$ cat src/rtl/seven_seg_decoder_monitor.sv
// ---------------------------------------------------------------------------
// seven_seg_decoder_monitor
//
// Receive-side checker for a 7-segment display path. The active-low segment
// bus is synchronized, debounced (a new pattern must hold for STABLE_CYCLES
// synchronized cycles), decoded back to a decimal digit, and checked against
// the 0..9 wrap-around count sequence.
//
// Parameters:
//   STABLE_CYCLES  cycles a new pattern must hold before it is committed (>= 2)
//   CNT_W          width of the settle counter
//
// Ports:
//   i_Clk          system clock
//   i_Rst_L        synchronous reset, active-low
//   i_Segments     active-low pattern, bit6=A .. bit0=G
//   o_Digit        last committed digit (holds between commits)
//   o_Digit_Valid  one-cycle strobe: a digit was committed
//   o_Blank        level: committed pattern is all segments off
//   o_Invalid      one-cycle strobe: committed pattern is not a digit or blank
//   o_Seq_Error    one-cycle strobe with o_Digit_Valid: digit is out of sequence
//   o_Error_Count  saturating count of o_Invalid + o_Seq_Error events
// ---------------------------------------------------------------------------
module seven_seg_decoder_monitor #(
  parameter int STABLE_CYCLES = 250000,
  parameter int CNT_W         = $clog2(STABLE_CYCLES)
) (
  input  logic       i_Clk,
  input  logic       i_Rst_L,
  input  logic [6:0] i_Segments,
  output logic [3:0] o_Digit,
  output logic       o_Digit_Valid,
  output logic       o_Blank,
  output logic       o_Invalid,
  output logic       o_Seq_Error,
  output logic [7:0] o_Error_Count
);

  localparam logic [CNT_W-1:0] CNT_LAST = CNT_W'(STABLE_CYCLES - 1);

  typedef enum logic [1:0] {
    ST_WAIT   = 2'd0,
    ST_SETTLE = 2'd1,
    ST_COMMIT = 2'd2
  } state_t;

  // Maps an active-high ABCDEFG pattern to {is_digit, digit}.
  function automatic logic [4:0] decode_pattern(input logic [6:0] pat);
    logic [4:0] res;
    case (pat)
      7'h7E:   res = {1'b1, 4'd0};
      7'h30:   res = {1'b1, 4'd1};
      7'h6D:   res = {1'b1, 4'd2};
      7'h79:   res = {1'b1, 4'd3};
      7'h33:   res = {1'b1, 4'd4};
      7'h5B:   res = {1'b1, 4'd5};
      7'h5F:   res = {1'b1, 4'd6};
      7'h70:   res = {1'b1, 4'd7};
      7'h7F:   res = {1'b1, 4'd8};
      7'h7B:   res = {1'b1, 4'd9};
      default: res = {1'b0, 4'd0};
    endcase
    return res;
  endfunction

  // Decimal successor with 9 -> 0 wrap.
  function automatic logic [3:0] next_digit(input logic [3:0] d);
    logic [3:0] res;
    if (d == 4'd9) begin
      res = 4'd0;
    end else begin
      res = d + 4'd1;
    end
    return res;
  endfunction

  // Synchronizer and active-high view of the bus
  logic [6:0] sync1_r;
  logic [6:0] sync2_r;
  logic [6:0] pattern_s;

  // FSM state and settle tracking
  state_t     state_r;
  state_t     state_nxt_s;
  logic [6:0] cand_r;
  logic [6:0] cand_nxt_s;
  logic [CNT_W-1:0] cnt_r;
  logic [CNT_W-1:0] cnt_nxt_s;
  logic [6:0] committed_r;
  logic [6:0] committed_nxt_s;

  // Sequence tracking
  logic [3:0] prev_r;
  logic [3:0] prev_nxt_s;
  logic       prev_valid_r;
  logic       prev_valid_nxt_s;

  // Registered outputs
  logic [3:0] digit_r;
  logic [3:0] digit_nxt_s;
  logic       digit_valid_r;
  logic       digit_valid_nxt_s;
  logic       blank_r;
  logic       blank_nxt_s;
  logic       invalid_r;
  logic       invalid_nxt_s;
  logic       seq_error_r;
  logic       seq_error_nxt_s;
  logic [7:0] err_count_r;
  logic [7:0] err_count_nxt_s;

  // Decode of the candidate about to be committed
  logic       commit_s;
  logic [4:0] dec_s;
  logic       dec_is_digit_s;
  logic [3:0] dec_digit_s;

  assign pattern_s      = ~sync2_r;
  assign dec_s          = decode_pattern(cand_r);
  assign dec_is_digit_s = dec_s[4];
  assign dec_digit_s    = dec_s[3:0];

  // Two-flop synchronizer; reset value is "all segments off"
  always_ff @(posedge i_Clk) begin
    if (!i_Rst_L) begin
      sync1_r <= 7'h7F;
      sync2_r <= 7'h7F;
    end else begin
      sync1_r <= i_Segments;
      sync2_r <= sync1_r;
    end
  end

  // Next-state, settle counter and commit-time output computation
  always_comb begin
    state_nxt_s       = state_r;
    cand_nxt_s        = cand_r;
    cnt_nxt_s         = cnt_r;
    committed_nxt_s   = committed_r;
    prev_nxt_s        = prev_r;
    prev_valid_nxt_s  = prev_valid_r;
    digit_nxt_s       = digit_r;
    blank_nxt_s       = blank_r;
    digit_valid_nxt_s = 1'b0;
    invalid_nxt_s     = 1'b0;
    seq_error_nxt_s   = 1'b0;
    err_count_nxt_s   = err_count_r;
    commit_s          = 1'b0;

    case (state_r)
      ST_WAIT: begin
        if (pattern_s != committed_r) begin
          cand_nxt_s  = pattern_s;
          cnt_nxt_s   = {CNT_W{1'b0}};
          state_nxt_s = ST_SETTLE;
        end else begin
          state_nxt_s = ST_WAIT;
        end
      end
      ST_SETTLE: begin
        if (pattern_s == committed_r) begin
          // Bus went back to what is already committed: a glitch, drop it.
          state_nxt_s = ST_WAIT;
        end else if (pattern_s != cand_r) begin
          // Still moving: restart the settle window on the new value.
          cand_nxt_s = pattern_s;
          cnt_nxt_s  = {CNT_W{1'b0}};
        end else if (cnt_r == CNT_LAST) begin
          // Outputs are loaded on this edge so they are valid in COMMIT.
          state_nxt_s = ST_COMMIT;
          commit_s    = 1'b1;
        end else begin
          cnt_nxt_s = cnt_r + CNT_W'(1);
        end
      end
      ST_COMMIT: begin
        state_nxt_s = ST_WAIT;
      end
      default: begin
        state_nxt_s = ST_WAIT;
        cnt_nxt_s   = {CNT_W{1'b0}};
      end
    endcase

    if (commit_s) begin
      committed_nxt_s = cand_r;
      if (cand_r == 7'h00) begin
        // Blank: no strobe, digit and sequence history untouched.
        blank_nxt_s = 1'b1;
      end else if (dec_is_digit_s) begin
        digit_nxt_s       = dec_digit_s;
        digit_valid_nxt_s = 1'b1;
        blank_nxt_s       = 1'b0;
        if (prev_valid_r && (dec_digit_s != next_digit(prev_r))) begin
          seq_error_nxt_s = 1'b1;
        end else begin
          seq_error_nxt_s = 1'b0;
        end
        prev_nxt_s       = dec_digit_s;
        prev_valid_nxt_s = 1'b1;
      end else begin
        invalid_nxt_s = 1'b1;
        blank_nxt_s   = 1'b0;
      end
    end else begin
      committed_nxt_s = committed_r;
    end

    // Invalid and sequence error cannot coincide, so one increment suffices.
    if ((invalid_nxt_s || seq_error_nxt_s) && (err_count_r != 8'hFF)) begin
      err_count_nxt_s = err_count_r + 8'd1;
    end else begin
      err_count_nxt_s = err_count_r;
    end
  end

  // State, tracking and output registers
  always_ff @(posedge i_Clk) begin
    if (!i_Rst_L) begin
      state_r       <= ST_WAIT;
      cand_r        <= 7'h00;
      cnt_r         <= {CNT_W{1'b0}};
      committed_r   <= 7'h00;
      prev_r        <= 4'd0;
      prev_valid_r  <= 1'b0;
      digit_r       <= 4'd0;
      digit_valid_r <= 1'b0;
      blank_r       <= 1'b1;
      invalid_r     <= 1'b0;
      seq_error_r   <= 1'b0;
      err_count_r   <= 8'd0;
    end else begin
      state_r       <= state_nxt_s;
      cand_r        <= cand_nxt_s;
      cnt_r         <= cnt_nxt_s;
      committed_r   <= committed_nxt_s;
      prev_r        <= prev_nxt_s;
      prev_valid_r  <= prev_valid_nxt_s;
      digit_r       <= digit_nxt_s;
      digit_valid_r <= digit_valid_nxt_s;
      blank_r       <= blank_nxt_s;
      invalid_r     <= invalid_nxt_s;
      seq_error_r   <= seq_error_nxt_s;
      err_count_r   <= err_count_nxt_s;
    end
  end

  assign o_Digit       = digit_r;
  assign o_Digit_Valid = digit_valid_r;
  assign o_Blank       = blank_r;
  assign o_Invalid     = invalid_r;
  assign o_Seq_Error   = seq_error_r;
  assign o_Error_Count = err_count_r;

endmodule

$ cat config.mk
export PLATFORM = ihp-sg13g2
export DESIGN_NAME = seven_seg_decoder_monitor
export DESIGN_NICKNAME = d
export VERILOG_FILES = /design/src/rtl/seven_seg_decoder_monitor.sv
export SDC_FILE = /design/constraint.sdc
export NUM_CORES = 1
export LEC_CHECK = 0
export BUFFER_PORTS_ARGS = -buffer_cell sg13g2_buf_2
export CORE_ASPECT_RATIO = 0.8
export CORE_MARGIN = 18
export CORE_UTILIZATION = 60
export CTS_BUF_LIST = sg13g2_buf_8 sg13g2_buf_16
export DETAILED_ROUTE_END_ITERATION = 10
export GPL_ROUTABILITY_DRIVEN = 1
export HOLD_SLACK_MARGIN = 0.05
export PLACE_DENSITY = 0.81
export SYNTH_ARGS = -nofsm -noshare
export SYNTH_HDL_FRONTEND = slang
export SYNTH_SLANG_ARGS = --single-unit
$ cat constraint.sdc
create_clock -name i_Clk -period 4.23 [get_ports i_Clk]
set_clock_uncertainty 0.1 [all_clocks]
set_input_delay 0.2115 -clock i_Clk [delete_from_list [all_inputs] [get_ports i_Clk]]
set_output_delay 0.2115 -clock i_Clk [all_outputs]
set_load 0.01 [all_outputs]
$ cat ihp-sg13g2_excerpts/config.mk
# Some lines of ihp-sg13g2/config.mk
# A value set with ?= is a default, which the design's own settings replace.
export DONT_USE_CELLS += \
sg13g2_lgcp_1 \
sg13g2_sighold \
sg13g2_slgcp_1 \
sg13g2_dfrbp_2
export IO_PLACER_V ?= Metal2
export IO_PLACER_H ?= Metal3
export CORE_MARGIN ?= 17.5
export PLACE_DENSITY ?= 0.65
export MIN_ROUTING_LAYER    ?= Metal2
export MAX_ROUTING_LAYER    ?= Metal5
$ cat ihp-sg13g2_excerpts/tech.lef
# Some lines of ihp-sg13g2/lef/sg13g2_tech.lef
LAYER Metal2
  TYPE ROUTING ;
  DIRECTION VERTICAL ;
  PITCH 0.48 ;
  WIDTH 0.20 ;
END Metal2
LAYER Metal3
  TYPE ROUTING ;
  DIRECTION HORIZONTAL ;
  PITCH 0.42 ;
  WIDTH 0.20 ;
END Metal3
LAYER Metal4
  TYPE ROUTING ;
  DIRECTION VERTICAL ;
  PITCH 0.48 ;
  WIDTH 0.20 ;
END Metal4
LAYER Metal5
  TYPE ROUTING ;
  DIRECTION HORIZONTAL ;
  PITCH 0.42 ;
  WIDTH 0.20 ;
END Metal5
# Some lines of ihp-sg13g2/lef/sg13g2_stdcell.lef
SITE CoreSite
  CLASS CORE ;
  SIZE 0.48 BY 3.78 ;
END CoreSite
$ cat ihp-sg13g2_excerpts/setRC.tcl
# Some lines of ihp-sg13g2/setRC.tcl
# kohm/um and pF/um, for estimates until the routed wires are extracted.
set_layer_rc -layer Metal2 -resistance 2.53519E-03 -capacitance 1.69121E-04
set_layer_rc -layer Metal3 -resistance 1.54329E-03 -capacitance 1.82832E-04
set_layer_rc -layer Metal4 -resistance 6.31424E-04 -capacitance 1.66454E-04
set_layer_rc -layer Metal5 -resistance 6.84051E-04 -capacitance 8.57431E-05
set_wire_rc -signal -resistance 2.07259E-03 -capacitance 1.73072E-04
set_wire_rc -clock -resistance 2.48603E-03 -capacitance 1.44812E-04
$ cat ihp-sg13g2_excerpts/cells.lib
/* An excerpt, not the whole library; the values are those that the flow read. Cells: for some kinds
   of gate, the type with the most total area after synthesis (run 1). Some cells of the worst setup
   path after layout (run 1) are included. Delay tables are given for some arcs of that path.
   Further tables are examples, with their first few index points only. Other cells, attributes and
   tables are omitted. */
/* ihp-sg13g2/lib/sg13g2_stdcell_typ_1p20V_25C.lib */
library (sg13g2_stdcell_typ_1p20V_25C) {
  delay_model : table_lookup;
  capacitive_load_unit (1,pf);
  leakage_power_unit : "1pW";
  time_unit : "1ns";
  voltage_unit : "1V";
  nom_temperature : 25;
  nom_voltage : 1.2;
  operating_conditions (sg13g2_stdcell_typ_1p20V_25C) {
    process : 1;
    temperature : 25;
    voltage : 1.2;
  }
  lu_table_template (TIMING_DELAY_7x7ds1) {
    variable_1 : input_net_transition;
    variable_2 : total_output_net_capacitance;
  }
  power_lut_template (passive_POWER_7x1ds1) {
    variable_1 : input_transition_time;
  }
  cell (sg13g2_a21oi_1) {
    area : 9.072;
    cell_leakage_power : 114.477;
    pin (Y) {
      direction : "output";
      function : "!((A1*A2)+B1)";
      max_capacitance : 0.3;
    }
    pin (A1) {
      direction : "input";
      capacitance : 0.00301392;
      rise_capacitance : 0.00298592;
      fall_capacitance : 0.00304192;
    }
    pin (A2) {
      direction : "input";
      capacitance : 0.00304949;
      rise_capacitance : 0.00309582;
      fall_capacitance : 0.00300316;
    }
    pin (B1) {
      direction : "input";
      capacitance : 0.00287829;
      rise_capacitance : 0.0029488;
      fall_capacitance : 0.00280779;
    }
  }
  cell (sg13g2_dfrbpq_1) {
    area : 48.9888;
    cell_leakage_power : 510.516;
    pin (Q) {
      direction : "output";
      function : "IQ";
      max_capacitance : 0.3;
      timing () {
        related_pin : "CLK";
        timing_sense : non_unate;
        timing_type : rising_edge;
        cell_rise (TIMING_DELAY_7x7ds1) {
          index_1 ("0.0186, 0.0966, 0.174, 0.3294, 0.6408, 1.263, 2.5074");
          index_2 ("0.001, 0.0234, 0.039, 0.0648, 0.108, 0.18, 0.3");
          values ( \
            "0.156312, 0.221556, 0.264872, 0.336742, 0.456284, 0.655461, 0.98727", \
            "0.193883, 0.259702, 0.303134, 0.374646, 0.494267, 0.693571, 1.02603", \
            "0.219552, 0.28525, 0.328671, 0.400172, 0.519756, 0.718981, 1.05283", \
            "0.258003, 0.323679, 0.367198, 0.438686, 0.558207, 0.75734, 1.0894", \
            "0.313349, 0.378983, 0.422406, 0.494019, 0.613563, 0.812697, 1.14462", \
            "0.389671, 0.455303, 0.498808, 0.570266, 0.689911, 0.889149, 1.22102", \
            "0.492522, 0.55849, 0.601935, 0.673454, 0.793027, 0.992345, 1.32417" \
          );
        }
      }
    }
    pin (CLK) {
      direction : "input";
      capacitance : 0.00276968;
      rise_capacitance : 0.00296935;
      fall_capacitance : 0.00253673;
      internal_power () {
        rise_power (passive_POWER_7x1ds1) {
          index_1 ("0.0186, 0.0966, 0.174");
          values ( \
            "0.0110468, 0.0106605, 0.0106869" \
          );
        }
      }
    }
    pin (D) {
      direction : "input";
      capacitance : 0.00141962;
      rise_capacitance : 0.00140953;
      fall_capacitance : 0.00142972;
    }
    pin (RESET_B) {
      direction : "input";
      capacitance : 0.00508666;
      rise_capacitance : 0.00509659;
      fall_capacitance : 0.00507838;
    }
    ff (IQ,IQN) {
      clear : "RESET_B'";
      clocked_on : "CLK";
      next_state : "D";
    }
  }
  cell (sg13g2_nand2_1) {
    area : 7.2576;
    cell_leakage_power : 81.2456;
    pin (Y) {
      direction : "output";
      function : "!(A*B)";
      max_capacitance : 0.3;
    }
    pin (A) {
      direction : "input";
      capacitance : 0.00288593;
      rise_capacitance : 0.00292764;
      fall_capacitance : 0.00284422;
    }
    pin (B) {
      direction : "input";
      capacitance : 0.00297812;
      rise_capacitance : 0.00309603;
      fall_capacitance : 0.0028602;
    }
  }
  cell (sg13g2_nand4_1) {
    area : 10.8864;
    pin (Y) {
      direction : "output";
      function : "!(A*B*C*D)";
      max_capacitance : 0.3;
      timing () {
        related_pin : "B";
        timing_sense : negative_unate;
        timing_type : combinational;
        cell_fall (TIMING_DELAY_7x7ds1) {
          index_1 ("0.0186, 0.0966, 0.174, 0.3294, 0.6408, 1.263, 2.5074");
          index_2 ("0.001, 0.0234, 0.039, 0.0648, 0.108, 0.18, 0.3");
          values ( \
            "0.0712232, 0.249198, 0.371532, 0.573904, 0.912287, 1.4768, 2.41725", \
            "0.0971045, 0.281225, 0.404159, 0.607289, 0.945852, 1.51009, 2.45048", \
            "0.115536, 0.311595, 0.435433, 0.638403, 0.97753, 1.54208, 2.48256", \
            "0.142168, 0.366828, 0.495835, 0.701153, 1.0408, 1.60588, 2.54714", \
            "0.179651, 0.458491, 0.602686, 0.821321, 1.16821, 1.73442, 2.67545", \
            "0.235331, 0.597597, 0.774187, 1.02576, 1.4034, 1.98936, 2.93715", \
            "0.322433, 0.80121, 1.02814, 1.34115, 1.78887, 2.44142, 3.4374" \
          );
        }
      }
    }
    pin (A) {
      direction : "input";
      capacitance : 0.00287103;
      rise_capacitance : 0.00290247;
      fall_capacitance : 0.00283958;
    }
    pin (B) {
      direction : "input";
      capacitance : 0.00301034;
      rise_capacitance : 0.00310698;
      fall_capacitance : 0.00291369;
    }
    pin (C) {
      direction : "input";
      capacitance : 0.00302907;
      rise_capacitance : 0.00313842;
      fall_capacitance : 0.00291972;
    }
    pin (D) {
      direction : "input";
      capacitance : 0.00299934;
      rise_capacitance : 0.00312127;
      fall_capacitance : 0.00287742;
    }
  }
  cell (sg13g2_nor2_1) {
    area : 7.2576;
    cell_leakage_power : 82.9235;
    pin (Y) {
      direction : "output";
      function : "!(A+B)";
      max_capacitance : 0.3;
    }
    pin (A) {
      direction : "input";
      capacitance : 0.00304068;
      rise_capacitance : 0.00301218;
      fall_capacitance : 0.00306918;
    }
    pin (B) {
      direction : "input";
      capacitance : 0.00291906;
      rise_capacitance : 0.00299277;
      fall_capacitance : 0.00284534;
    }
  }
  cell (sg13g2_nor4_1) {
    area : 10.8864;
    pin (Y) {
      direction : "output";
      function : "!(A+B+C+D)";
      max_capacitance : 0.3;
      timing () {
        related_pin : "B";
        timing_sense : negative_unate;
        timing_type : combinational;
        cell_rise (TIMING_DELAY_7x7ds1) {
          index_1 ("0.0186, 0.0966, 0.174, 0.3294, 0.6408, 1.263, 2.5074");
          index_2 ("0.001, 0.0234, 0.039, 0.0648, 0.108, 0.18, 0.3");
          values ( \
            "0.110973, 0.377816, 0.561058, 0.863887, 1.37066, 2.21586, 3.62286", \
            "0.136035, 0.404107, 0.587948, 0.891238, 1.39861, 2.24406, 3.65119", \
            "0.152795, 0.425111, 0.609337, 0.912966, 1.42021, 2.26533, 3.6744", \
            "0.176436, 0.465207, 0.650311, 0.954239, 1.46609, 2.30749, 3.71512", \
            "0.20601, 0.536736, 0.730395, 1.03846, 1.54689, 2.39279, 3.80151", \
            "0.242056, 0.649116, 0.865109, 1.19216, 1.71385, 2.56176, 3.97013", \
            "0.303205, 0.820733, 1.07775, 1.44935, 2.01475, 2.89457, 4.31428" \
          );
        }
      }
    }
    pin (A) {
      direction : "input";
      capacitance : 0.00298675;
      rise_capacitance : 0.0029524;
      fall_capacitance : 0.00302109;
    }
    pin (B) {
      direction : "input";
      capacitance : 0.003003;
      rise_capacitance : 0.00299387;
      fall_capacitance : 0.00301212;
    }
    pin (C) {
      direction : "input";
      capacitance : 0.00297233;
      rise_capacitance : 0.00298617;
      fall_capacitance : 0.00295848;
    }
    pin (D) {
      direction : "input";
      capacitance : 0.00283259;
      rise_capacitance : 0.00292446;
      fall_capacitance : 0.00274073;
    }
  }
  cell (sg13g2_xnor2_1) {
    area : 14.5152;
    cell_leakage_power : 194.767;
    pin (Y) {
      direction : "output";
      function : "!(A^B)";
      max_capacitance : 0.3;
    }
    pin (A) {
      direction : "input";
      capacitance : 0.00562179;
      rise_capacitance : 0.00565498;
      fall_capacitance : 0.0055886;
    }
    pin (B) {
      direction : "input";
      capacitance : 0.00508831;
      rise_capacitance : 0.00510961;
      fall_capacitance : 0.00506701;
    }
  }
}
; ---- The excerpt's cells in the synthesized netlist (run 1)
[synth_cell_usage]
columns = cell, n, area_um2
row1 = dfrbpq_1, 65, 3184.3
row2 = nand2_1, 50, 362.9
row3 = xnor2_1, 23, 333.8
row4 = nor2_1, 44, 319.3
row5 = a21oi_1, 28, 254.0
row6 = nor4_1, 15, 163.3
row7 = nand4_1, 6, 65.3
row8 = other types (25), 184, 1925.0
row9 = total, 415, 6608.0

; ---- Worst setup path after layout (run 1), arc by arc
; Loads are pin plus wire capacitance. Wire resistance can move a delay away from a plain table lookup.
[layout_path_start]
path_kind = reg2reg
launch_clock_arrival_ns = 0.2886
[layout_arcs]
columns = cell, arc, edges, wire_delay_in_ns, input_transition_ns, fanout, load_pF, arc_delay_ns, out_arrival_ns
row1 = dfrbpq_1, CLK -> Q, rise -> rise, 0.0000, 0.0270, 8, 0.0411, 0.2746, 0.5633
row2 = xnor2_1, A -> Y, rise -> fall, 0.0005, 0.1716, 1, 0.0037, 0.1095, 0.6733
row3 = nor4_1, B -> Y, fall -> rise, 0.0000, 0.0562, 1, 0.0042, 0.1611, 0.8344
row4 = nand4_1, B -> Y, rise -> fall, 0.0000, 0.1363, 8, 0.0367, 0.4017, 1.2361
row5 = o21ai_1, A1 -> Y, fall -> rise, 0.0004, 0.4201, 4, 0.0160, 0.2898, 1.5264
row6 = and2_1, A -> X, rise -> rise, 0.0001, 0.2311, 4, 0.0187, 0.1872, 1.7137
row7 = o21ai_1, A1 -> Y, rise -> fall, 0.0001, 0.0895, 6, 0.0242, 0.1764, 1.8902
row8 = buf_1, A -> X, fall -> fall, 0.0004, 0.1557, 8, 0.0350, 0.1842, 2.0748
row9 = nor2_1, B -> Y, fall -> rise, 0.0003, 0.1147, 1, 0.0034, 0.0770, 2.1521
row10 = mux2_1, A1 -> X, rise -> rise, 0.0000, 0.0631, 1, 0.0018, 0.0952, 2.2473
[layout_capture]
t_arrival_ns = 2.2473
t_required_ns = 4.3032
path_slack_ns = 2.0559

==> summary.json, run 1 <==
{
  "fraction_of_the_mapped_netlist_area_in_simple_logic_gates": {"value": 29.4, "unit": "%"},
  "port_buffers": {"value": 24},
  "r2r.worst_path.cells": {"value": 9},
  "core-area": {"value": 10600, "unit": "µm²"},
  "yosys.area_share.xor_xnor": {"value": 6.81, "unit": "%"},
  "fill_cells": {"value": 429},
  "synth_top_cells_by_count": {"value": "sg13g2_dfrbpq_1 (65), sg13g2_nand2_1 (50), sg13g2_nor2_1 (44)"},
  "antenna_violating_nets_post_route": {"value": 0},
  "wl": {"value": 11000, "unit": "µm"},
  "final_weighted_congestion_in_routability_driven_placement": {"value": 0.467},
  "synth_area_per_cell": {"value": 15.9, "unit": "µm²"},
  "count_of_inserted_antenna_diode_cells": {"value": 0},
  "synth_ff_type": {"value": "sg13g2_dfrbpq_1"},
  "tritoncts": {"value": "built"},
  "wl_metal2": {"value": 6010, "unit": "µm"},
  "clkSinkCount": {"value": 65},
  "global_route_wire_length_before_repair": {"value": 18300, "unit": "µm"},
  "grt_antenna_before_repair": {"value": 0},
  "finalHoldViolations": {"value": 0},
  "crit_fanout": {"value": 8},
  "unrepaired_setup_endpoints_after_global_routing": {"value": "no"},
  "final_layout_size_suffix_gt1_share": {"value": 8.07, "unit": "%"},
  "cts.htree.levels": {"value": 4},
  "maxSlewHeadroom": {"value": 83.2, "unit": "%"},
  "worst-slew-pin-transition": {"value": 420, "unit": "ps"},
  "finalCriticalPeriod": {"value": 2170, "unit": "ps"},
  "setup.worst_path.start_class": {"value": "register"},
  "synth_cell_types": {"value": 32},
  "min-delay-path-class": {"value": "reg2reg"},
  "root_buffer": {"value": "sg13g2_buf_8"},
  "largest_net_degree_at_the_start_of_global_routing": {"value": 17},
  "vias_cell": {"value": 5.69},
  "1st_pass_router_iterations": {"value": 4},
  "cap_viol_max_count": {"value": 0},
  "fp.dieH": {"value": 130, "unit": "µm"},
  "chipWidth": {"value": 153, "unit": "µm"},
  "synth.yosys.seq_area_share": {"value": 48.2, "unit": "%"},
  "fin_nets": {"value": 541},
  "worst_ir_drop_vdd": {"value": 3.41, "unit": "mV"},
  "post_drt_wl_per_cell": {"value": 20.1, "unit": "µm"},
  "crit_path_arrival_time": {"value": 2250, "unit": "ps"},
  "main_combinational_cell_family_by_area_after_synthesis": {"value": "simple AND/OR/NAND/NOR gates"},
  "cellPowerDensity": {"value": 209, "unit": "nW/µm²"},
  "number_of_warnings_issued_by_yosys": {"value": 1},
  "metal4_wirelength": {"value": 345, "unit": "µm"},
  "track_usage": {"value": 7.90, "unit": "%"},
  "worst_r2r_endpoint": {"value": "cnt_r[8]"},
  "postSynthRegisterBits": {"value": 65},
  "crit_end": {"value": "cnt_r[8]"},
  "tns": {"value": 0, "unit": "ps"},
  "fanout_violations": {"value": 1},
  "clk_pin_slew": {"value": 30, "unit": "ps"},
  "start_util": {"value": 62.4, "unit": "%"},
  "critical_path_required": {"value": 4300, "unit": "ps"},
  "post-synth-top-area-fraction": {"value": 48.2, "unit": "%"},
  "violated_checks": {"value": "fanout limit"},
  "synth_mux_area_share": {"value": 2.20, "unit": "%"},
  "max_clock_freq": {"value": 460, "unit": "MHz"},
  "layout.core_utilization": {"value": 77.4, "unit": "%"},
  "syn-instance-count": {"value": 415},
  "finalSetupViolations": {"value": 0},
  "cts-root-to-sink-buffers": {"value": 2},
  "nWellTaps": {"value": 0},
  "category_of_the_critical_setup_timing_path": {"value": "reg2reg"},
  "drt-initial-drc-count": {"value": 152},
  "insertion_delay_to_the_later_sink_of_the_worst_skew_pair": {"value": 290, "unit": "ps"},
  "std_cell_rows": {"value": 24},
  "post-route-period-util": {"value": 51.4, "unit": "%"},
  "drv_slew": {"value": 0},
  "vias": {"value": 3103},
  "end_kind": {"value": "register"},
  "grt_pass1_vias": {"value": 3125},
  "leakage": {"value": 207, "unit": "nW"},
  "status": {"value": "finished with violations"},
  "route.detailed.drc": {"value": 0},
  "hpwlAfterDp": {"value": 7710, "unit": "µm"},
  "post_cts_setup_buffers": {"value": 0},
  "critical_path.reg2reg.startpoint": {"value": "cand_r[6]"},
  "netlist_top_cells_area": {"value": "sg13g2_dfrbpq_1 (48%), sg13g2_nand2_1 (5.5%), sg13g2_xnor2_1 (5.1%), sg13g2_nor2_1 (4.8%), sg13g2_a21oi_1 (3.8%)"},
  "synthToLayoutAreaGrowth": {"value": 23.9, "unit": "%"},
  "share_of_the_synthesized_area_in_compound_gates_ao_oa_aoi_oai": {"value": 8.70, "unit": "%"},
  "die-area": {"value": 19900, "unit": "µm²"},
  "netlist.top_cell.by_area": {"value": "sg13g2_dfrbpq_1"},
  "startpoint": {"value": "cand_r[6]"},
  "ios": {"value": 25},
  "dr_wl_metal3": {"value": 4590, "unit": "µm"},
  "cts_buffers": {"value": 17},
  "fin_hold_ws": {"value": 162, "unit": "ps"},
  "mappedNetlistArea": {"value": 6610, "unit": "µm²"},
  "most_common_cell_in_the_synthesized_netlist": {"value": "sg13g2_dfrbpq_1"},
  "globalRoute.totalOverflow": {"value": 0},
  "reg2reg_slack": {"value": 2060, "unit": "ps"}
}
## worst max-delay path: stages (launching register included)
cell and delay, ps:
sg13g2_dfrbpq_1 270, sg13g2_xnor2_1 110, sg13g2_nor4_1 160, sg13g2_nand4_1 400, sg13g2_o21ai_1 290, sg13g2_and2_1 190
sg13g2_o21ai_1 180, sg13g2_buf_1 180, sg13g2_nor2_1 80, sg13g2_mux2_1 100
## final cells by class
cell class | instances | area [µm²] | area share (%)
Inverter | 15 | 81.6 | 0.997
Tie cell | 65 | 472 | 5.76
Clock inverter | 15 | 81.6 | 0.997
Clock buffer | 17 | 749 | 9.15
Multi-Input combinational cell | 314 | 3110 | 38.0
Timing Repair Buffer | 54 | 508 | 6.20
Sequential cell | 65 | 3180 | 38.9
## flip-flops by register name (all words and copies together) (netlist names)
| name | count |
|---|---|
| o_Seq_Error | 1 |
| o_Error_Count | 8 |
| sync1_r | 7 |
| o_Blank | 1 |
| cnt_r | 18 |
| sync2_r | 7 |
| o_Digit_Valid | 1 |
| state_r | 2 |
| o_Invalid | 1 |
| prev_valid_r | 1 |
| committed_r | 7 |
| cand_r | 7 |
| o_Digit | 4 |
## through the flow
stage | setup slack [ps] | cells | power (mW) | area [µm²]
detailed placement | 2120 | 505 | 0.902 | 7230
global placement | 2180 | 505 | 0.900 | 7230
finish | 2060 | 545 | 1.71 | 8190
global route | 1870 | 545 | 1.75 | 8190
CTS | 2090 | 545 | 1.72 | 8190
floorplan | 2540 | 479 | 0.892 | 7070
## worst min-delay path by stage
stage               startpoint          to  cells after the start
global placement    sync1_r[1]  sync2_r[1]                      1
detailed placement  sync1_r[5]  sync2_r[5]                      1
global route        sync1_r[3]  sync2_r[3]                      1
CTS                 sync1_r[5]  sync2_r[5]                      1
finish              sync1_r[5]  sync2_r[5]                      1
floorplan           sync1_r[0]  sync2_r[0]                      1
## power by group
part           internal, mW  switching, mW
registers             0.832        0.00704
clock network         0.575          0.230
logic                0.0255         0.0388
## timing repair
action	4_1_cts	5_1_grt
hold buffers	8	0
hold endpoints to repair	8	0
gates resized for setup	0	0
## logic make-up (layout without fill, tap and decap cells)
group / count (synthesis) / in the layout
flip-flops: 65 / 65
AND/OR/NAND/NOR: 218 / 218
other: 1 / 65
AO/OA/AOI/OAI: 57 / 57
XOR/XNOR: 31 / 31
multiplexers: 8 / 8
buffers and inverters: 35 / 101
## layout by cell type (no fill, tap or decap), types with 4 or more instances in the layout
cell type / count
sg13g2_dfrbpq_1: 65
sg13g2_a221oi_1: 4
sg13g2_a21o_1: 9
sg13g2_and2_1: 21
sg13g2_dlygate4sd3_1: 8
sg13g2_nor4_1: 15
sg13g2_a21oi_1: 28
sg13g2_nand3_1: 19
sg13g2_or2_1: 4
sg13g2_tiehi: 65
sg13g2_or4_1: 4
sg13g2_xnor2_1: 23
sg13g2_nand2_1: 50
sg13g2_buf_2: 24
sg13g2_buf_1: 22
sg13g2_mux2_1: 8
sg13g2_nor2_1: 44
sg13g2_buf_16: 16
sg13g2_nor3_1: 11
sg13g2_nand4_1: 6
sg13g2_nor2b_1: 6
sg13g2_nand2b_1: 24
sg13g2_nand3b_1: 4
sg13g2_inv_1: 30
sg13g2_xor2_1: 8
sg13g2_o21ai_1: 14
## metal layers
layer / share of wire, % / global-route usage (%)
Metal2: 55 / 20.7
Metal3: 42 / 11.8
Metal4: 3.1 / 0.114
Metal5: 0.21 / 0.0532
Power figures use the tool's default switching activity.
==> inputs of run 2 (changes only) <==
- ABC_AREA: not set -> 1
- CORE_UTILIZATION: 60 -> 54
- PLACE_DENSITY: 0.81 -> 0.78
- clock period: 4.23 -> 1.8 ns (I/O delays scaled with it)
==> summary.json, run 2 <==
{
  "mappedNetlistArea": {"value": 6300, "unit": "µm²", "change": "-4.7%"},
  "post-route-cell-area": {"value": 8100, "unit": "µm²", "change": "-1.1%"},
  "synth_area_per_cell": {"value": 15.1, "unit": "µm²", "change": "-5.4%"},
  "post-route-period-util": {"value": 93.0, "unit": "%", "change": "+42 points"},
  "hpwlAfterDp": {"value": 7650, "unit": "µm", "change": "-0.74%"},
  "synth_mux_area_share": {"value": 0, "unit": "%", "change": "-2.2 points"},
  "post-route-worst-setup-slack": {"value": 126, "unit": "ps", "change": "-1930 ps"},
  "max_reg_flops": {"value": 18, "change": "unchanged"},
  "setup.worst_path.start_class": {"value": "register"},
  "final-seq-area": {"value": 3190, "unit": "µm²", "change": "+0.23%"},
  "grt_util_metal4": {"value": 0, "unit": "%", "change": "-0.11 points"},
  "buf_inv_stages_crit_path": {"value": 2, "change": "+1"},
  "post-synth-top-area-fraction": {"value": 50.5, "unit": "%", "change": "+2.4 points"},
  "worst_r2r_endpoint": {"value": "o_Error_Count[4]"},
  "max_clock_freq": {"value": 597, "unit": "MHz", "change": "+30%"},
  "worstHoldPathCells": {"value": 1, "change": "unchanged"},
  "hold_end": {"value": "sync2_r[3]"},
  "critical_path.reg2reg.startpoint": {"value": "cand_r[4]"},
  "synthToLayoutAreaGrowth": {"value": 28.6, "unit": "%"},
  "synth_top_cells_by_count": {"value": "sg13g2_dfrbpq_1 (65), sg13g2_nand2_1 (63), sg13g2_nor2_1 (50)"},
  "final_layout_size_suffix_gt1_share": {"value": 15.9, "unit": "%", "change": "+7.8 points"},
  "route.detailed.drc": {"value": 0, "change": "unchanged"},
  "std_cell_rows": {"value": 25, "change": "+4.2%"},
  "status": {"value": "finished with violations"},
  "final_weighted_congestion_in_routability_driven_placement": {"value": 0.466, "change": "-0.17%"},
  "post_drt_wl_per_cell": {"value": 18.6, "unit": "µm", "change": "-7.7%"},
  "end_kind": {"value": "register"},
  "r2r.worst_path.cells": {"value": 11, "change": "+2"},
  "port_buffers": {"value": 24, "change": "unchanged"},
  "globalRoute.totalOverflow": {"value": 0, "change": "unchanged"},
  "most-common-layout-cells": {"value": "sg13g2_tiehi (65), sg13g2_dfrbpq_1 (61), sg13g2_nand2_1 (60)"},
  "busiest_metal_layer_after_global_routing": {"value": "Metal2"},
  "tns": {"value": 0, "unit": "ps", "change": "unchanged"},
  "crit_path_max_incr_delay": {"value": 250, "unit": "ps", "change": "-150 ps"},
  "yosys.area_share.xor_xnor": {"value": 4.38, "unit": "%", "change": "-2.4 points"},
  "nWellTaps": {"value": 0, "change": "unchanged"},
  "layout_commonest_cell": {"value": "sg13g2_tiehi"},
  "worst-slew-pin-transition": {"value": 195, "unit": "ps", "change": "-225 ps"},
  "netlist_top_cells_area": {"value": "sg13g2_dfrbpq_1 (51%), sg13g2_nand2_1 (7.3%), sg13g2_nor2_1 (5.8%), sg13g2_a21oi_1 (5.3%), sg13g2_nand3_1 (3.7%)"},
  "category_of_the_critical_setup_timing_path": {"value": "reg2reg"},
  "reg2reg_slack": {"value": 130, "unit": "ps", "change": "-1930 ps"},
  "max_flop_register": {"value": "cnt_r"},
  "cts-root-to-sink-buffers": {"value": 2, "change": "unchanged"},
  "timing.critical_path.mode_cell": {"value": "sg13g2_nand3_1"},
  "synth_ff_type": {"value": "sg13g2_dfrbpq_1"},
  "fin_hold_ws": {"value": 163, "unit": "ps", "change": "+0.907 ps"},
  "start_util": {"value": 55.3, "unit": "%", "change": "-7.1 points"},
  "ios": {"value": 25, "change": "unchanged"},
  "unrepaired_setup_endpoints_after_global_routing": {"value": "no"},
  "synth.yosys.seq_area_share": {"value": 50.5, "unit": "%", "change": "+2.4 points"},
  "vias": {"value": 2978, "change": "-4.0%"},
  "leakage": {"value": 256, "unit": "nW", "change": "+24%"},
  "critical_path_required": {"value": 1860, "unit": "ps", "change": "-2440 ps"},
  "clk_pin_slew": {"value": 30, "unit": "ps", "change": "about the same"},
  "cellPowerDensity": {"value": 504, "unit": "nW/µm²", "change": "+140%"},
  "crit_path_arrival_time": {"value": 1740, "unit": "ps", "change": "-510 ps"},
  "cap_viol_max_count": {"value": 0, "change": "unchanged"},
  "postSynthRegisterBits": {"value": 65, "change": "unchanged"},
  "drv_slew": {"value": 0, "change": "unchanged"},
  "wl": {"value": 10400, "unit": "µm", "change": "-5.1%"},
  "antenna_violating_nets_post_route": {"value": 0, "change": "unchanged"},
  "number_of_warnings_issued_by_yosys": {"value": 1, "change": "unchanged"},
  "fin_nets": {"value": 556, "change": "+2.8%"},
  "placement.setup.worst_slack": {"value": 87.9, "unit": "ps", "change": "-2030 ps"},
  "grt_pass1_vias": {"value": 2968, "change": "-5.0%"},
  "insertion_delay_to_the_later_sink_of_the_worst_skew_pair": {"value": 290, "unit": "ps", "change": "about the same"},
  "1st_pass_router_iterations": {"value": 4, "change": "unchanged"},
  "cts_buffers": {"value": 17, "change": "unchanged"},
  "count_of_inserted_antenna_diode_cells": {"value": 0, "change": "unchanged"},
  "finalSetupViolations": {"value": 0, "change": "unchanged"},
  "min-delay-path-class": {"value": "reg2reg"},
  "chipWidth": {"value": 157, "unit": "µm", "change": "+2.2%"},
  "netlist.top_cell.by_area": {"value": "sg13g2_dfrbpq_1"},
  "synth_cell_types": {"value": 29, "change": "-9.4%"},
  "syn-instance-count": {"value": 418, "change": "+0.72%"},
  "finalCriticalPeriod": {"value": 1670, "unit": "ps", "change": "-500 ps"},
  "most_common_cell_in_the_synthesized_netlist": {"value": "sg13g2_dfrbpq_1"},
  "grt_antenna_before_repair": {"value": 0, "change": "unchanged"},
  "drt-initial-drc-count": {"value": 149, "change": "-2.0%"},
  "clkSinkCount": {"value": 65, "change": "unchanged"},
  "die-area": {"value": 20800, "unit": "µm²", "change": "+4.4%"},
  "fraction_of_the_mapped_netlist_area_in_simple_logic_gates": {"value": 29.2, "unit": "%", "change": "-0.15 points"},
  "violated_checks": {"value": "fanout limit"},
  "vias_cell": {"value": 5.32, "change": "-6.6%"},
  "crit_fanout": {"value": 6, "change": "-2"},
  "grt_use_metal3": {"value": 11.1, "unit": "%", "change": "-0.68 points"},
  "multi_input_comb_area": {"value": 2730, "unit": "µm²", "change": "-12%"},
  "global_route_wire_length_before_repair": {"value": 17400, "unit": "µm", "change": "-5.2%"},
  "fp.dieH": {"value": 133, "unit": "µm", "change": "+2.1%"},
  "critPathTopFamily": {"value": "simple AND/OR/NAND/NOR gates"},
  "main_combinational_cell_family_by_area_after_synthesis": {"value": "simple AND/OR/NAND/NOR gates"},
  "root_buffer": {"value": "sg13g2_buf_8"},
  "cts.htree.levels": {"value": 4, "change": "unchanged"},
  "core-area": {"value": 11400, "unit": "µm²", "change": "+7.6%"},
  "share_of_the_synthesized_area_in_compound_gates_ao_oa_aoi_oai": {"value": 9.42, "unit": "%", "change": "+0.72 points"},
  "track_usage": {"value": 7.29, "unit": "%", "change": "-0.61 points"},
  "maxSlewHeadroom": {"value": 92.2, "unit": "%", "change": "+9.0 points"},
  "power.total": {"value": 4.08, "unit": "mW", "change": "+140%"},
  "fanout_violations": {"value": 1, "change": "unchanged"},
  "timing.hold.worst.start": {"value": "sync1_r[3]"},
  "largest_net_degree_at_the_start_of_global_routing": {"value": 17, "change": "unchanged"},
  "tritoncts": {"value": "built"},
  "worstPathCellList": {"value": "inv_4, nand2_1, nand3_1, nor2_2, nand3_1, nor3_1, nand3_1, nand2_2, buf_1, nand3_1, a21oi_1"},
  "use_metal2": {"value": 18.9, "unit": "%", "change": "-1.8 points"},
  "worst_ir_drop_vdd": {"value": 45.2, "unit": "mV", "change": "+1200%"},
  "cp_slowest_cell": {"value": "sg13g2_dfrbpq_1"},
  "placed_area": {"value": 7000, "unit": "µm²", "change": "-3.1%"},
  "finalHoldViolations": {"value": 0, "change": "unchanged"},
  "fill_cells": {"value": 529, "change": "+23%"}
}
-- run 2: cell types whose count changed in the layout (fill, tap and decap cells not counted), sizes merged, moves of 12 or more --
cell,change
nor4,-15
and2,-20
inv,+34
nor2,+12
nand2,+21
xnor2,-17
-- run 2: final cells by class --
type                            instances  share of cell area [%]
Clock buffer                           17                    9.25
Clock inverter                         15                    1.01
Inverter                               49                    3.70
Multi-Input combinational cell        294                    33.7
Sequential cell                        65                    39.4
Tie cell                               65                    5.82
Timing Repair Buffer                   55                    7.14
-- run 2: worst reg2reg max path, stage by stage, from the launching register on --
cell and delay (ps):
sg13g2_dfrbpq_1 250, sg13g2_inv_4 70, sg13g2_nand2_1 50, sg13g2_nand3_1 120
sg13g2_nor2_2 120, sg13g2_nand3_1 120, sg13g2_nor3_1 180, sg13g2_nand3_1 130
sg13g2_nand2_2 90, sg13g2_buf_1 130, sg13g2_nand3_1 110, sg13g2_a21oi_1 90
-- run 2: worst max-delay path by stage --
stage                     startpoint               end  depth (start not counted)  slack, ps
final                      cand_r[4]  o_Error_Count[4]                         11        130
after global routing       cand_r[4]  o_Error_Count[4]                         13         20
after CTS                  cand_r[3]  o_Error_Count[4]                         12         90
after detailed placement   cand_r[3]  o_Error_Count[4]                         12         90
after global placement     cand_r[6]  o_Error_Count[6]                         13        170
after floorplan            cand_r[3]          cnt_r[5]                         10        380
-- run 2: metal layers --
| metal | vias up | wire length (µm) | share of wire (%) |
|---|---|---|---|
| Metal1 | 1613 | - | - |
| Metal2 | 1302 | 5720 | 55 |
| Metal3 | 63 | 4400 | 42 |
| Metal4 | 0 | 299 | 2.9 |
| Metal5 | - | 0 | 0 |
-- run 2: where the power goes --
group	total (mW)	switching, mW	internal [mW]
clock network	1.89	0.535	1.35
logic	0.196	0.126	0.0702
registers	2.00	0.0277	1.97
total	4.08	0.688	3.39
-- run 2: repair_timing --
action,4_1_cts,5_1_grt
hold endpoints to repair,13,0
setup buffers,0,2
endpoints found under the setup margin,0,20
hold buffers,14,0
gates resized for setup,0,9
-- run 2: through the flow --
stage          utilization (%)  instances
2_1_floorplan                -        482
3_3_place_gp              61.5        512
3_5_place_dp              61.5        512
4_1_cts                   70.8        558
5_1_grt                   71.2        560
6_report                  71.2        560
-- run 2: cells by family (layout without fill, tap and decap cells) --
| family | Yosys count | count (layout) |
|---|---|---|
| xor gates and xnor gates | 19 | 19 |
| AOI/OAI and AO/OA | 64 | 64 |
| DFF | 65 | 65 |
| buffers and inverters | 58 | 136 |
| and+or+nand+nor | 211 | 211 |
| other | 1 | 65 |
==> inputs of run 3 (changes only) <==
- ABC_AREA: 1 -> 0
- PLACE_DENSITY: 0.78 -> 0.77
==> summary.json, run 3 (synthesized netlist as in run 1, its figures left out) <==
{
  "multi_input_comb_area": {"value": 3220, "unit": "µm²", "change": "+18%"},
  "r2r.worst_path.cells": {"value": 10, "change": "-1"},
  "grt_pass1_vias": {"value": 3222, "change": "+8.6%"},
  "synthToLayoutAreaGrowth": {"value": 34.3, "unit": "%"},
  "root_buffer": {"value": "sg13g2_buf_8"},
  "leakage": {"value": 236, "unit": "nW", "change": "-7.8%"},
  "finalHoldViolations": {"value": 0, "change": "unchanged"},
  "post-route-worst-setup-slack": {"value": -49.2, "unit": "ps", "change": "-175 ps"},
  "core-area": {"value": 11700, "unit": "µm²", "change": "+2.4%"},
  "worst_ir_drop_vdd": {"value": 10.9, "unit": "mV", "change": "-76%"},
  "nWellTaps": {"value": 0, "change": "unchanged"},
  "status": {"value": "finished with violations"},
  "drt-initial-drc-count": {"value": 299, "change": "+100%"},
  "cts_buffers": {"value": 17, "change": "unchanged"},
  "start_util": {"value": 56.7, "unit": "%", "change": "+1.4 points"},
  "critical_path_required": {"value": 1870, "unit": "ps", "change": "about the same"},
  "cellPowerDensity": {"value": 455, "unit": "nW/µm²", "change": "-9.7%"},
  "min-delay-path-class": {"value": "reg2reg"},
  "cap_viol_max_count": {"value": 0, "change": "unchanged"},
  "post-place-cells": {"value": 543, "change": "+6.1%"},
  "wl": {"value": 12200, "unit": "µm", "change": "+17%"},
  "cts.htree.levels": {"value": 4, "change": "unchanged"},
  "chipWidth": {"value": 160, "unit": "µm", "change": "+1.9%"},
  "grt_antenna_before_repair": {"value": 0, "change": "unchanged"},
  "final_weighted_congestion_in_routability_driven_placement": {"value": 0.463, "change": "-0.75%"},
  "vias": {"value": 3392, "change": "+14%"},
  "power.total": {"value": 4.04, "unit": "mW", "change": "-1.0%"},
  "setup.worst_path.start_class": {"value": "register"},
  "drv_slew": {"value": 0, "change": "unchanged"},
  "fill_cells": {"value": 489, "change": "-7.6%"},
  "worst-slew-pin-transition": {"value": 240, "unit": "ps", "change": "+45.3 ps"},
  "crit_path_arrival_time": {"value": 1920, "unit": "ps", "change": "+180 ps"},
  "globalRoute.totalOverflow": {"value": 0, "change": "unchanged"},
  "end_kind": {"value": "register"},
  "instances_no_fill": {"value": 608, "change": "+8.6%"},
  "ios": {"value": 25, "change": "unchanged"},
  "layout.core_utilization": {"value": 76.2, "unit": "%", "change": "+5.0 points"},
  "post_drt_wl_per_cell": {"value": 20.0, "unit": "µm", "change": "+7.7%"},
  "unrepaired_setup_endpoints_after_global_routing": {"value": "yes"},
  "vias_cell": {"value": 5.58, "change": "+4.9%"},
  "max_flop_register": {"value": "cnt_r"},
  "antenna_violating_nets_post_route": {"value": 0, "change": "unchanged"},
  "final_layout_size_suffix_gt1_share": {"value": 13.5, "unit": "%", "change": "-2.4 points"},
  "fanout_violations": {"value": 1, "change": "unchanged"},
  "finalCriticalPeriod": {"value": 1850, "unit": "ps", "change": "+175 ps"},
  "category_of_the_critical_setup_timing_path": {"value": "reg2reg"},
  "die-area": {"value": 21500, "unit": "µm²", "change": "+3.7%"},
  "fin_nets": {"value": 604, "change": "+8.6%"},
  "final-seq-area": {"value": 3190, "unit": "µm²", "change": "about the same"},
  "worstHoldPathCells": {"value": 1, "change": "unchanged"},
  "largest_net_degree_at_the_start_of_global_routing": {"value": 17, "change": "unchanged"},
  "maxSlewHeadroom": {"value": 90.4, "unit": "%", "change": "-1.8 points"},
  "hpwlAfterDp": {"value": 8480, "unit": "µm", "change": "+11%"},
  "finalSetupViolations": {"value": 6, "change": "+6"},
  "route.detailed.drc": {"value": 0, "change": "unchanged"},
  "wl_metal2": {"value": 6490, "unit": "µm", "change": "+14%"},
  "global_route_wire_length_before_repair": {"value": 19100, "unit": "µm", "change": "+10%"},
  "violated_checks": {"value": "fanout limit, setup timing"},
  "count_of_inserted_antenna_diode_cells": {"value": 0, "change": "unchanged"},
  "layout_commonest_cell": {"value": "sg13g2_buf_1"},
  "metal4_wirelength": {"value": 816, "unit": "µm", "change": "+170%"},
  "max_clock_freq": {"value": 541, "unit": "MHz", "change": "-9.5%"},
  "insertion_delay_to_the_later_sink_of_the_worst_skew_pair": {"value": 290, "unit": "ps", "change": "about the same"},
  "most-common-layout-cells": {"value": "sg13g2_buf_1 (69), sg13g2_tiehi (65), sg13g2_dfrbpq_1 (60)"},
  "post-route-period-util": {"value": 103, "unit": "%", "change": "+9.7 points"},
  "clkSinkCount": {"value": 65, "change": "unchanged"},
  "max_reg_flops": {"value": 18, "change": "unchanged"},
  "cts-root-to-sink-buffers": {"value": 2, "change": "unchanged"},
  "dr_wl_metal3": {"value": 4870, "unit": "µm", "change": "+11%"},
  "fin_hold_ws": {"value": 162, "unit": "ps", "change": "-0.800 ps"},
  "tritoncts": {"value": "built"},
  "port_buffers": {"value": 24, "change": "unchanged"},
  "track_usage": {"value": 7.76, "unit": "%", "change": "+0.47 points"},
  "crit_fanout": {"value": 6, "change": "unchanged"},
  "std_cell_rows": {"value": 25, "change": "unchanged"},
  "1st_pass_router_iterations": {"value": 4, "change": "unchanged"},
  "fp.dieH": {"value": 135, "unit": "µm", "change": "+1.8%"},
  "clk_pin_slew": {"value": 30, "unit": "ps", "change": "about the same"}
}
-- run 3: area by class of cell --
cell class / count / share of cell area [%]
tie: 65 / 5.31
sequential: 65 / 36.0
clock buffer: 17 / 8.44
multi-input combinational: 314 / 36.3
clock inverter: 15 / 0.920
inverter: 15 / 0.920
timing repair buffer: 117 / 12.2
-- run 3: timing repair --
action                                  CTS  global route
endpoints found under the hold margin    16             0
setup buffers                             9            17
gates resized for setup                  19            16
endpoints found under the setup margin   12            29
pin swaps                                 8            16
hold buffers                              8             0
-- run 3: metrics by stage --
stage / instance area [µm²] / setup WS (ps) / setup TNS [ps]
floorplan: 7070 / 110 / 0
global placement: 7530 / -4.21 / -11.3
detailed placement: 7530 / -98.4 / -495
CTS: 8650 / -27.4 / -84.9
global route: 8880 / -164 / -1060
finish: 8880 / -49.2 / -192
-- run 3: worst max-delay path, cell delays in order, from the launching register on --
cell             delay (ps)
sg13g2_dfrbpq_1         200
sg13g2_xnor2_1          120
sg13g2_nor4_2           170
sg13g2_nand4_1          170
sg13g2_buf_4            130
sg13g2_nor4_2           170
sg13g2_nand3_1          150
sg13g2_a21o_2           190
sg13g2_buf_4             90
sg13g2_a21oi_2           70
sg13g2_mux2_1           170
-- run 3: worst paths after layout --
check	start	endpoint	slack (ps)
worst max-delay path	cand_r[4]	o_Error_Count[4]	-50
worst min-delay path	sync1_r[5]	sync2_r[5]	160
worst max register to register	cand_r[4]	o_Error_Count[4]	-50
worst min register to register	sync1_r[5]	sync2_r[5]	160
-- run 3: routing by layer --
metal	vias up	part of all wire, %	GRT usage (%)
Metal1	1777	-	-
Metal2	1471	53	21.0
Metal3	144	40	10.9
Metal4	0	6.7	0.655
Metal5	-	0	0
-- run 3: where the power goes --
group | total (mW) | switching (mW) | internal [mW]
clock | 1.88 | 0.528 | 1.35
sequential | 1.97 | 0.0136 | 1.96
combinational | 0.190 | 0.105 | 0.0848
